--- src/rtl/btn_conditioner.sv ---
// -----------------------------------------------------------------------------
// btn_conditioner
//
// Front end for the game FSM. Each of the five raw push-buttons is passed
// through a two-flop synchroniser and a stability-counter debouncer to give a
// clean level. A small lockout FSM turns debounced rising edges into
// single-cycle press pulses. It allows at most one pulse per "all buttons
// released" interval, so one physical press advances the game only once.
//
// Ports:
//   clk        in   system clock, all logic on posedge
//   resetn     in   synchronous active-low reset
//   btn_raw    in   [N_BTN-1:0] asynchronous raw buttons, 1 = pressed
//                   bit order {right, left, bottom, top, center}
//   btn_level  out  [N_BTN-1:0] debounced level, registered
//   btn_pulse  out  [N_BTN-1:0] one-hot-or-zero press pulse, registered
//   any_pulse  out  OR of btn_pulse, registered
//   locked     out  1 while the lockout FSM is in HELD, registered
// -----------------------------------------------------------------------------
module btn_conditioner #(
    parameter int N_BTN           = 5,
    parameter int DEBOUNCE_CYCLES = 1000000,
    parameter int CNT_W           = 20
) (
    input  logic             clk,
    input  logic             resetn,
    input  logic [N_BTN-1:0] btn_raw,
    output logic [N_BTN-1:0] btn_level,
    output logic [N_BTN-1:0] btn_pulse,
    output logic             any_pulse,
    output logic             locked
);

    typedef enum logic [0:0] {
        IDLE = 1'b0,
        HELD = 1'b1
    } state_t;

    // The counter reaches this value after the input has differed from the
    // level for DEBOUNCE_CYCLES consecutive cycles.
    localparam logic [CNT_W-1:0] TERM_CNT = CNT_W'(DEBOUNCE_CYCLES - 1);

    // Isolates the lowest set bit. This gives center the highest priority.
    function automatic logic [N_BTN-1:0] lowest_onehot(input logic [N_BTN-1:0] v);
        lowest_onehot = v & (~v + N_BTN'(1));
    endfunction

    logic [N_BTN-1:0] s1_r;
    logic [N_BTN-1:0] s2_r;
    logic [CNT_W-1:0] cnt_r     [N_BTN];
    logic [CNT_W-1:0] cnt_nxt_s [N_BTN];
    logic [N_BTN-1:0] level_nxt_s;
    logic [N_BTN-1:0] rise_s;
    state_t           state_r;

    // Next-state debounce per channel. Any mismatch that ends before the
    // terminal count clears the counter, so bounces restart the wait. The
    // counter clears at terminal count and never wraps.
    always_comb begin
        level_nxt_s = btn_level;
        for (int i = 0; i < N_BTN; i++) begin
            cnt_nxt_s[i] = cnt_r[i];
            if (s2_r[i] == btn_level[i]) begin
                cnt_nxt_s[i] = '0;
            end else if (cnt_r[i] == TERM_CNT) begin
                level_nxt_s[i] = s2_r[i];
                cnt_nxt_s[i]   = '0;
            end else begin
                cnt_nxt_s[i] = cnt_r[i] + CNT_W'(1);
            end
        end
    end

    // A rise is a level that is about to go 0->1 on this edge. This lets the
    // pulse coincide with the level change.
    always_comb begin
        rise_s = level_nxt_s & ~btn_level;
    end

    // Synchroniser, debounce counters and the debounced level register.
    always_ff @(posedge clk) begin
        if (!resetn) begin
            s1_r      <= '0;
            s2_r      <= '0;
            btn_level <= '0;
            for (int i = 0; i < N_BTN; i++) begin
                cnt_r[i] <= '0;
            end
        end else begin
            s1_r      <= btn_raw;
            s2_r      <= s1_r;
            btn_level <= level_nxt_s;
            for (int i = 0; i < N_BTN; i++) begin
                cnt_r[i] <= cnt_nxt_s[i];
            end
        end
    end

    // Lockout FSM. It emits one pulse and then waits until every debounced
    // level is released.
    always_ff @(posedge clk) begin
        if (!resetn) begin
            state_r   <= IDLE;
            btn_pulse <= '0;
            any_pulse <= 1'b0;
            locked    <= 1'b0;
        end else begin
            case (state_r)
                IDLE: begin
                    if (|rise_s) begin
                        state_r   <= HELD;
                        btn_pulse <= lowest_onehot(rise_s);
                        any_pulse <= 1'b1;
                        locked    <= 1'b1;
                    end else begin
                        state_r   <= IDLE;
                        btn_pulse <= '0;
                        any_pulse <= 1'b0;
                        locked    <= 1'b0;
                    end
                end
                HELD: begin
                    btn_pulse <= '0;
                    any_pulse <= 1'b0;
                    if (level_nxt_s == '0) begin
                        state_r <= IDLE;
                        locked  <= 1'b0;
                    end else begin
                        state_r <= HELD;
                        locked  <= 1'b1;
                    end
                end
                default: begin
                    state_r   <= IDLE;
                    btn_pulse <= '0;
                    any_pulse <= 1'b0;
                    locked    <= 1'b0;
                end
            endcase
        end
    end

endmodule

--- config.mk ---
export PLATFORM = asap7
export DESIGN_NAME = btn_conditioner
export DESIGN_NICKNAME = d
export VERILOG_FILES = /design/src/rtl/btn_conditioner.sv
export SDC_FILE = /design/constraint.sdc
export NUM_CORES = 1
export LEC_CHECK = 0
export ABC_CLOCK_PERIOD_IN_PS = 670
export BUFFER_PORTS_ARGS = -buffer_cell BUFx2_ASAP7_75t_R
export CAP_MARGIN = 20
export CORE_UTILIZATION = 52
export CORNER = WC
export CTS_CLUSTER_SIZE = 20
export DETAILED_ROUTE_END_ITERATION = 16
export PLACE_DENSITY_LB_ADDON = 0.05
export SETUP_SLACK_MARGIN = 5.0
export SYNTH_ARGS = -nofsm -noshare
export SYNTH_HDL_FRONTEND = slang
export SYNTH_SLANG_ARGS = --single-unit
--- constraint.sdc ---
# times in ps, capacitances in fF
create_clock -name clk -period 670 [get_ports clk]
set_clock_uncertainty 15 [all_clocks]
set_input_delay 134 -clock clk [delete_from_list [all_inputs] [get_ports clk]]
set_output_delay 134 -clock clk [all_outputs]
set_load 3 [all_outputs]
==> summary.txt, run 1 <==
Synthesis
  • Simple-gate share of the synthesized area: 0.370
  • Synth top area share: 0.471
  • Mapped Avg Cell Area: 0.138 sq um
  • Synth area leader: DFFHQNx1
  • Share of async-settable or async-resettable flops after synthesis: 0
  • Synth Register Bits: 122
  • Adder-cell share of the synthesized area: 0
  • Largest cells by area after synthesis: DFFHQNx1 47%, AND3x1 9.0%, NAND2x1 7.4%
  • Largest family of logic cells by synthesized area: simple AND/OR/NAND/NOR gates
  • Syn Inst Count: 549
  • Cell Area, Synth: 75.6 sq um
  • Most common cell in the netlist: DFFHQNx1
  • Register area share after synthesis: 0.471
  • Synth warn: 2
  • Ys flop type: DFFHQNx1
  • Xor/xnor cell area share of the yosys netlist: 0.0552
  • Post-synth cell types: 26
  • Synth cell count leaders: 122 x DFFHQNx1, 78 x AND3x1, 64 x NAND2x1
  • Post-synthesis compound-gate area fraction: 0.0596
  • Syn Nets: 556

Worst setup path
  • Critical path capture point type: flop
  • Maximum fanout along the worst path: 8
  • CP Class: flop to flop
  • CP Launch Type: flop
  • CP required: 752 ps
  • Reg2reg setup slack: 91 ps
  • Critical path data arrival time: 661 ps

Place
  • GPL Wtd Cong: 0.539
  • Dpl ws: 93.6 ps
  • Post-DP Area: 77.9 sq um
  • PortBufs: 18
  • Dpl cells: 634
  • HPWL Detailed: 739 um

Clock tree
  • CTS sink cnt: 122
  • Worst skew pair latency: 122 ps
  • Hold bufs inserted after CTS: 0
  • Setup Fix Bufs, Post-CTS: 0
  • TritonCTS clock tree: done
  • H-Tree Depth: 4
  • Reg clk slew, reported paths: 21 ps
  • CTS Buffer Depth: 2
  • Clk root buf: BUFx4
  • Post_cts resized: 0
  • CTS buffer count: 17

Pwr
  • Internal power: 0.303 mW
  • Psw: 0.0676 mW
  • Pwr per Cell Area: 4450 nW/um^2
  • Flop pwr share: 0.463
  • Clock network power share: 0.524
  • Power Total: 0.371 mW
  • Leakage: 1070 nW
  • Sw frac: 0.182
  • Peak supply drop: 1.18 mV
  • Combinational group share of total power: 0.013

Global route
  • Pin count of the biggest net entering global routing: 28
  • M2 Use GR: 0.153
  • Total Routing Usage GR: 0.0689
  • First-pass GRT wire length: 1770 um
  • Grt M3 use: 0.130
  • Most used routing layer: M2
  • Number of global-route vias before repair: 4178
  • Total gr overflow: 0
  • M4 GRT Util: 0.0283

Layout
  • Layout cell share with drive strength beyond 1: 0.270
  • Final nets: 572
  • Area Growth Syn to Fin: 10.5%
  • Antenna Cells: 0
  • Final core utilization: 0.586
  • Post-route cell area: 83.5 sq um
  • Cell Count, Final, Fillers Out: 665

Detailed routing
  • Post-Route WL: 1060 um
  • Pre-antenna DRT Iters: 3
  • Via/cell ratio: 6.68
  • DRT iter0 DRCs: 119
  • Routed Antenna Nets: 0
  • DR DRC count: 0
  • Via count: 4445
  • Average wire per standard cell: 1.59 um

STA
  • Final setup vio count: 0
  • Setup TNS: 0 ps
  • Tmin final: 579 ps
  • RSZ-0062 raised after global routing: false
  • Fin. Hold Viols: 0
  • F_max: 1.73 GHz
  • Slew headroom: 0.364
  • Worst-Margin Slew: 203 ps
  • Fin Hold WS: 27.4 ps
  • Final worst setup slack: 91.3 ps
  • Fin. max-slew vios: 0
  • Period utilisation layout: 0.864

Floorplan
  • Initial Util: 0.531
  • Die Footprint: 198 sq um
  • IO Count: 19
  • Die X: 14.1 um
  • Total core area: 142 sq um
  • Cell Rows: 44
  • Die Ht: 14.1 um

Outcome
  • Outcome: completed

Run
  • Max Cap Violations: 0

Worst hold path
  • Type of the most critical hold path: input port to flop
==> placed cells by master, fill, tap and decap left out, types with 3 or more instances in the layout <==
cell,Yosys,final
DFFHQNx1,122,122
AND3x1,78,78
NAND2x1,64,64
AND2x2,38,38
INVx1,36,36
OR3x1,33,33
OR2x2,31,31
OAI21x1,23,23
BUFx2,23,23
XOR2x2,22,22
BUFx10,0,21
OR5x1,18,18
OR4x1,12,12
AND4x1,12,12
NOR2x1,8,8
OA211x2,6,6
AND5x1,5,5
XNOR2x2,4,4
BUFx4f,0,4
NAND3x1,3,3
==> logic make-up (layout without fill, tap and decap cells) <==
family	Yosys count	count (layout)
compound gates	37	37
flops	122	122
buf+inv	60	88
simple gates	304	304
xor+xnor	26	26
==> final timing paths <==
check	start	to	cells past startpoint
setup / recovery	cnt_r[0][20]$_SDFF_PP0_	cnt_r[0][37]$_SDFF_PP0_	6
setup reg to reg	cnt_r[0][20]$_SDFF_PP0_	cnt_r[0][37]$_SDFF_PP0_	6
hold reg to reg	s1_r[1]$_SDFF_PN0_	s2_r[1]$_SDFF_PN0_	2
hold / removal	btn_raw[0]	s1_r[0]$_SDFF_PN0_	2
==> final cells by class <==
type,instances,area [sq um]
Clock buffer,29,5.44
Clock inverter,2,0.146
Fill cell,746,58.9
Inverter,36,1.57
Multi-Input combinational cell,367,36.7
Sequential cell,122,35.6
Tap cell,88,2.57
Timing Repair Buffer,21,1.53
==> layer usage <==
metal / routed length (um) / share of wire
M7: 0 / 0
M6: 0 / 0
M5: 29 / 0.027
M4: 54 / 0.051
M3: 497 / 0.47
M2: 472 / 0.45
==> power groups by stage <==
stage,clock network (mW),registers (mW),logic [mW]
2_1_floorplan,0,0.177,0.00458
6_report,0.194,0.172,0.00497
4_1_cts,0.197,0.172,0.00502
3_3_place_gp,0,0.177,0.00498
3_5_place_dp,0,0.177,0.00500
5_1_grt,0.203,0.172,0.00526
==> state kept, by name (all words and copies together), names as in the netlist <==
| name | cells |
|---|---|
| cnt_r | 100 |
| btn_level | 5 |
| btn_pulse | 5 |
| s1_r | 5 |
| s2_r | 5 |
| any_pulse | 1 |
| state_r | 1 |
==> worst max-delay path, stage by stage (launching register included) <==
cell and delay, ps:
DFFHQNx1 103, OR5x1 97, OR5x1 108, OR5x1 117
OR2x2 55, NAND2x1 16, OA211x2 41
Power figures use the tool's default switching activity.
==> run 2, diff against run 1 <==
CELL_PAD_IN_SITES_DETAIL_PLACEMENT = 2   (was not set)
CELL_PAD_IN_SITES_GLOBAL_PLACEMENT = 2   (was not set)
CORE_UTILIZATION = 42   (was 52)
PLACE_DENSITY_LB_ADDON = 0.1   (was 0.05)
==> summary.txt, run 2 (same netlist as run 1, synthesis figures left out) <==
Outcome
  • Outcome: completed

Clock tree
  • TritonCTS clock tree: done
  • CTS sink cnt: 122 (unchanged)
  • Setup Fix Bufs, Post-CTS: 0 (unchanged)
  • H-Tree Depth: 4 (unchanged)
  • CTS Buffer Depth: 2 (unchanged)
  • CTS buffer count: 17 (unchanged)
  • Post_cts resized: 0 (unchanged)
  • Clk root buf: BUFx4
  • Hold bufs inserted after CTS: 0 (unchanged)
  • Worst skew pair latency: 122 ps (about the same)
  • Reg clk slew, reported paths: 22 ps (about the same)

Layout
  • Post-route cell area: 83.3 sq um (-0.28%)
  • Layout cell share with drive strength beyond 1: 0.269 (-0.00127)
  • Largest register by flop count: cnt_r
  • Cell Count, Final, Fillers Out: 674 (+1.4%)
  • Area Growth Syn to Fin: 10.2%
  • Max reg flops: 100 (unchanged)
  • Final core utilization: 0.472 (-0.114)
  • Final nets: 571 (-0.17%)
  • Antenna Cells: 0 (unchanged)
  • Most frequent cells in the layout: 122 x DFFHQNx1, 78 x AND3x1, 64 x NAND2x1
  • Most common cell after layout, fill and taps aside: DFFHQNx1

STA
  • Fin Hold WS: 26.6 ps (-0.857 ps)
  • Period utilisation layout: 0.902 (+0.0388)
  • F_max: 1.65 GHz (-4.3%)
  • Slew headroom: 0.316 (-0.0480)
  • Setup TNS: 0 ps (unchanged)
  • Worst-Margin Slew: 219 ps (+15.4 ps)
  • Fin. max-slew vios: 0 (unchanged)
  • Fin. Hold Viols: 0 (unchanged)
  • Tmin final: 605 ps (+26.0 ps)
  • RSZ-0062 raised after global routing: false
  • Final setup vio count: 0 (unchanged)

Worst setup path
  • Reg2reg setup slack: 65 ps (-26 ps)
  • Buf+Inv Stages, Crit Path: 0 (unchanged)
  • CP required: 754 ps (+2 ps)
  • Worst R2R Start: cnt_r[0][0]$_SDFF_PP0_
  • CP Cell Sequence: OR5x1 > OR5x1 > OR4x1 > OR5x1 > XOR2x2 > AND2x2
  • Critical path capture point type: flop
  • CP Launch Type: flop
  • Critical path data arrival time: 689 ps (+28 ps)
  • Delay-heaviest family, CP: simple AND/OR/NAND/NOR gates
  • R2r endpoint: cnt_r[0][19]$_SDFF_PP0_
  • CP Class: flop to flop
  • Reg2Reg Depth: 6 (unchanged)
  • Crit path top cell by count: OR5x1
  • Maximum fanout along the worst path: 7 (-1)
  • CP max-delay cell: OR5x1
  • CP max stage delay: 105 ps (-12 ps)

Detailed routing
  • Via count: 4534 (+2.0%)
  • Routed Antenna Nets: 0 (unchanged)
  • Post-Route WL: 1240 um (+18%)
  • DRT iter0 DRCs: 98 (-18%)
  • Average wire per standard cell: 1.85 um (+16%)
  • Via/cell ratio: 6.73 (+0.64%)
  • DR DRC count: 0 (unchanged)
  • Pre-antenna DRT Iters: 3 (unchanged)

Global route
  • Number of global-route vias before repair: 4713 (+13%)
  • Total gr overflow: 0 (unchanged)
  • Pin count of the biggest net entering global routing: 28 (unchanged)
  • First-pass GRT wire length: 2100 um (+18%)
  • Total Routing Usage GR: 0.0661 (-0.00278)

Floorplan
  • IO Count: 19 (unchanged)
  • Die Ht: 15.4 um (+9.7%)
  • Die Footprint: 238 sq um (+20%)
  • Die X: 15.4 um (+9.7%)
  • Cell Rows: 49 (+11%)
  • Initial Util: 0.428 (-0.102)
  • Total core area: 176 sq um (+24%)

Place
  • Post-DP Area: 78.1 sq um (+0.28%)
  • PortBufs: 18 (unchanged)
  • HPWL Detailed: 873 um (+18%)
  • GPL Wtd Cong: 0.531 (-1.5%)
  • Dpl cells: 643 (+1.4%)

Worst hold path
  • Hold depth: 2 (unchanged)
  • Hold Path Sink: s1_r[1]$_SDFF_PN0_
  • Type of the most critical hold path: input port to flop
  • Hold_sp: btn_raw[1]

Pwr
  • Peak supply drop: 1.27 mV (+8.2%)
  • Leakage: 1060 nW (-1.1%)
  • Pwr per Cell Area: 4310 nW/um^2 (-3.1%)

Run
  • Max Cap Violations: 0 (unchanged)
## run 2: changes by cell type in the layout (fill, tap and decap cells not counted), sizes merged
| cell | previous run | this run |
|---|---|---|
| INV | 38 | 40 |
| BUF | 50 | 47 |
## run 2: layout make-up
cell class / count / area, sq um
clock buffer: 27 / 4.84
multi-input combinational: 367 / 36.7
clock inverter: 4 / 0.292
tap: 98 / 2.86
sequential: 122 / 35.6
inverter: 36 / 1.57
timing repair buffer: 20 / 1.46
fill: 1069 / 93.2
## run 2: routing by layer
layer / track usage / wire length (um) / up-vias
M1: - / - / 1908
M2: 0.145 / 559 / 2531
M3: 0.131 / 615 / 66
M4: 0.0236 / 40 / 29
M5: 0.0227 / 29 / 0
M6: 0 / 0 / 0
M7: 0 / 0 / -
## run 2: worst register-to-register path, stage by stage (launching register included)
cell	delay, ps
DFFHQNx1	102
OR5x1	102
OR5x1	105
OR4x1	88
OR5x1	87
XOR2x2	55
AND2x2	28
## run 2: through the flow
step	power (mW)	setup WS, ps
finish	0.359	65.3
global route	0.368	47.8
CTS	0.362	63.5
detailed placement	0.183	64.3
global placement	0.182	72.8
floorplan	0.182	79.7
## run 2: worst max path at each step
stage	start	endpoint	slack, ps	cells past startpoint
6_report	cnt_r[0][0]$_SDFF_PP0_	cnt_r[0][19]$_SDFF_PP0_	65	6
5_1_grt	cnt_r[0][0]$_SDFF_PP0_	cnt_r[0][19]$_SDFF_PP0_	48	6
4_1_cts	cnt_r[0][0]$_SDFF_PP0_	cnt_r[0][19]$_SDFF_PP0_	64	6
3_5_place_dp	cnt_r[0][0]$_SDFF_PP0_	cnt_r[0][19]$_SDFF_PP0_	64	6
3_3_place_gp	cnt_r[0][0]$_SDFF_PP0_	cnt_r[0][19]$_SDFF_PP0_	73	6
2_1_floorplan	cnt_r[0][60]$_SDFF_PP0_	cnt_r[0][79]$_SDFF_PP0_	80	7
## run 2: power by group
group	switching (mW)	internal [mW]
Clock	0.0659	0.116
Combinational	0.00244	0.00199
Sequential	0.000699	0.171
==> run 3, diff against run 2 <==
ABC_CLOCK_PERIOD_IN_PS = 730   (was 670)
BUFFER_PORTS_ARGS = not set   (was -buffer_cell BUFx2_ASAP7_75t_R)
CORE_UTILIZATION = 46   (was 42)
DONT_BUFFER_PORTS = 1   (was not set)
clock period = 730 ps   (was 670 ps; I/O delays follow)
==> summary.txt, run 3 (same netlist as run 1, synthesis figures left out) <==
Layout
  • Most common cell after layout, fill and taps aside: DFFHQNx1
  • Largest register by flop count: cnt_r
  • Fillcell total: 986 (-7.8%)
  • Max reg flops: 100 (unchanged)
  • Layout cell share with drive strength beyond 1: 0.244 (-0.0249)
  • Most frequent cells in the layout: 122 x DFFHQNx1, 78 x AND3x1, 64 x NAND2x1
  • Area Growth Syn to Fin: 8.43%
  • Final nets: 551 (-3.5%)
  • Antenna Cells: 0 (unchanged)

STA
  • Tmin final: 615 ps (+10.0 ps)
  • Slew headroom: 0.331 (+0.0143)
  • Worst-Margin Slew: 214 ps (-4.58 ps)
  • RSZ-0062 raised after global routing: false
  • Fin. max-slew vios: 0 (unchanged)
  • Setup TNS: 0 ps (unchanged)
  • Final worst setup slack: 115 ps (+50.0 ps)
  • Final setup vio count: 0 (unchanged)
  • Fin. Hold Viols: 0 (unchanged)
  • Period utilisation layout: 0.842 (-0.0604)
  • F_max: 1.63 GHz (-1.6%)

Pwr
  • Clock network power share: 0.517 (+0.010)
  • Flop pwr share: 0.472 (-0.007)
  • Sw frac: 0.187 (-0.00576)
  • Internal power: 0.271 mW (-6.2%)
  • Peak supply drop: 1.28 mV (+0.12%)
  • Combinational group share of total power: 0.011 (-0.003)
  • Pwr per Cell Area: 4080 nW/um^2 (-5.3%)
  • Psw: 0.0624 mW (-9.6%)
  • Leakage: 1030 nW (-2.9%)

Worst hold path
  • Hold depth: 1 (-1)
  • Hold Path Sink: s1_r[0]$_SDFF_PN0_
  • Hold_sp: btn_raw[0]
  • Type of the most critical hold path: input port to flop

Clock tree
  • CTS buffer count: 17 (unchanged)
  • Clk root buf: BUFx4
  • Worst skew pair latency: 122 ps (about the same)
  • CTS sink cnt: 122 (unchanged)
  • Post_cts resized: 0 (unchanged)
  • Reg clk slew, reported paths: 21 ps (about the same)
  • H-Tree Depth: 4 (unchanged)
  • TritonCTS clock tree: done
  • Setup Fix Bufs, Post-CTS: 0 (unchanged)
  • CTS Buffer Depth: 2 (unchanged)
  • Hold bufs inserted after CTS: 0 (unchanged)

Place
  • Dpl ws: 112 ps (+47.4 ps)
  • HPWL Detailed: 862 um (-1.2%)
  • PortBufs: 0 (-18)
  • GPL Wtd Cong: 0.537 (+1.0%)

Detailed routing
  • DR DRC count: 0 (unchanged)
  • Average wire per standard cell: 1.86 um (+0.95%)
  • Via count: 4438 (-2.1%)
  • DRT iter0 DRCs: 98 (unchanged)
  • Routed Antenna Nets: 0 (unchanged)
  • Via/cell ratio: 6.82 (+1.3%)
  • Post-Route WL: 1210 um (-2.5%)
  • Pre-antenna DRT Iters: 2 (-1)

Floorplan
  • Cell Rows: 47 (-4.1%)
  • Die X: 14.8 um (-3.9%)
  • Die Footprint: 220 sq um (-7.6%)
  • Total core area: 162 sq um (-8.4%)
  • Initial Util: 0.467 (+0.0390)
  • IO Count: 19 (unchanged)
  • Die Ht: 14.8 um (-3.9%)

Global route
  • Total Routing Usage GR: 0.0736 (+0.00755)
  • Number of global-route vias before repair: 4547 (-3.5%)
  • Total gr overflow: 0 (unchanged)
  • Pin count of the biggest net entering global routing: 28 (unchanged)
  • First-pass GRT wire length: 2090 um (-0.81%)

Worst setup path
  • R2r endpoint: cnt_r[0][79]$_SDFF_PP0_
  • CP Class: flop to flop
  • CP required: 814 ps (+59 ps)
  • Critical path data arrival time: 699 ps (+10 ps)
  • Critical path capture point type: flop
  • Maximum fanout along the worst path: 8 (+1)
  • Reg2reg setup slack: 115 ps (+50 ps)
  • Reg2Reg Depth: 6 (unchanged)
  • CP Launch Type: flop
  • Worst R2R Start: cnt_r[0][61]$_SDFF_PP0_

Run
  • Max Cap Violations: 0 (unchanged)

Outcome
  • Outcome: completed
run 3: cell count changes in the layout (fill, tap and decap cells not counted), sizes merged:
cell	change
BUF	-18
INV	-1
run 3: critical path, cell delays in order (launching register included):
cell and delay (ps):
DFFHQNx1 98, OR5x1 101, OR5x1 117, OR5x1 106, OR4x1 73, XOR2x2 53
AND2x2 28
run 3: area by class of cell:
cell class	instances	area, sq um	share of cell area
multi-input cells	367	36.7	0.447
well taps	94	2.74	0.0335
clock buffers	29	5.18	0.0632
inverters	36	1.57	0.0192
clock inverters	3	0.219	0.00267
flip-flops and latches	122	35.6	0.434
run 3: metal layers:
| metal | routed length (um) | vias to the layer above | track usage | share of wire |
|---|---|---|---|---|
| M7 | 0 | - | 0 | 0 |
| M6 | 0 | 0 | 0 | 0 |
| M5 | 25 | 0 | 0.0247 | 0.021 |
| M4 | 51 | 25 | 0.0250 | 0.042 |
| M3 | 597 | 112 | 0.145 | 0.49 |
| M2 | 538 | 2432 | 0.165 | 0.44 |
| M1 | - | 1869 | - | - |
run 3: power groups by stage:
| stage | clock network, mW | logic, mW | registers, mW |
|---|---|---|---|
| 6_report | 0.173 | 0.00372 | 0.158 |
| 5_1_grt | 0.181 | 0.00394 | 0.158 |
| 4_1_cts | 0.176 | 0.00376 | 0.158 |
| 3_5_place_dp | 0 | 0.00374 | 0.163 |
| 3_3_place_gp | 0 | 0.00372 | 0.163 |
| 2_1_floorplan | 0 | 0.00425 | 0.163 |
run 3: per-stage QoR:
step | hold WS, ps | power [mW] | area (sq um) | cells | util
3_3_place_gp | 76.5 | 0.167 | 76.5 | 619 | 0.473
2_1_floorplan | 75.0 | 0.167 | 75.6 | 549 | -
5_1_grt | 4.08 | 0.343 | 81.9 | 651 | 0.507
6_report | 12.8 | 0.335 | 81.9 | 651 | 0.507
3_5_place_dp | 78.1 | 0.167 | 76.5 | 619 | 0.473
4_1_cts | 8.39 | 0.338 | 81.9 | 651 | 0.507
run 3: how the worst max path moves through the flow:
stage / from / endpoint / cells past startpoint
after CTS: cnt_r[0][61]$_SDFF_PP0_ / cnt_r[0][79]$_SDFF_PP0_ / 6
after detailed placement: cnt_r[0][60]$_SDFF_PP0_ / cnt_r[0][79]$_SDFF_PP0_ / 6
final: cnt_r[0][61]$_SDFF_PP0_ / cnt_r[0][79]$_SDFF_PP0_ / 6
after floorplan: cnt_r[0][60]$_SDFF_PP0_ / cnt_r[0][79]$_SDFF_PP0_ / 7
after global placement: cnt_r[0][60]$_SDFF_PP0_ / cnt_r[0][79]$_SDFF_PP0_ / 6
after global routing: cnt_r[0][60]$_SDFF_PP0_ / cnt_r[0][79]$_SDFF_PP0_ / 6
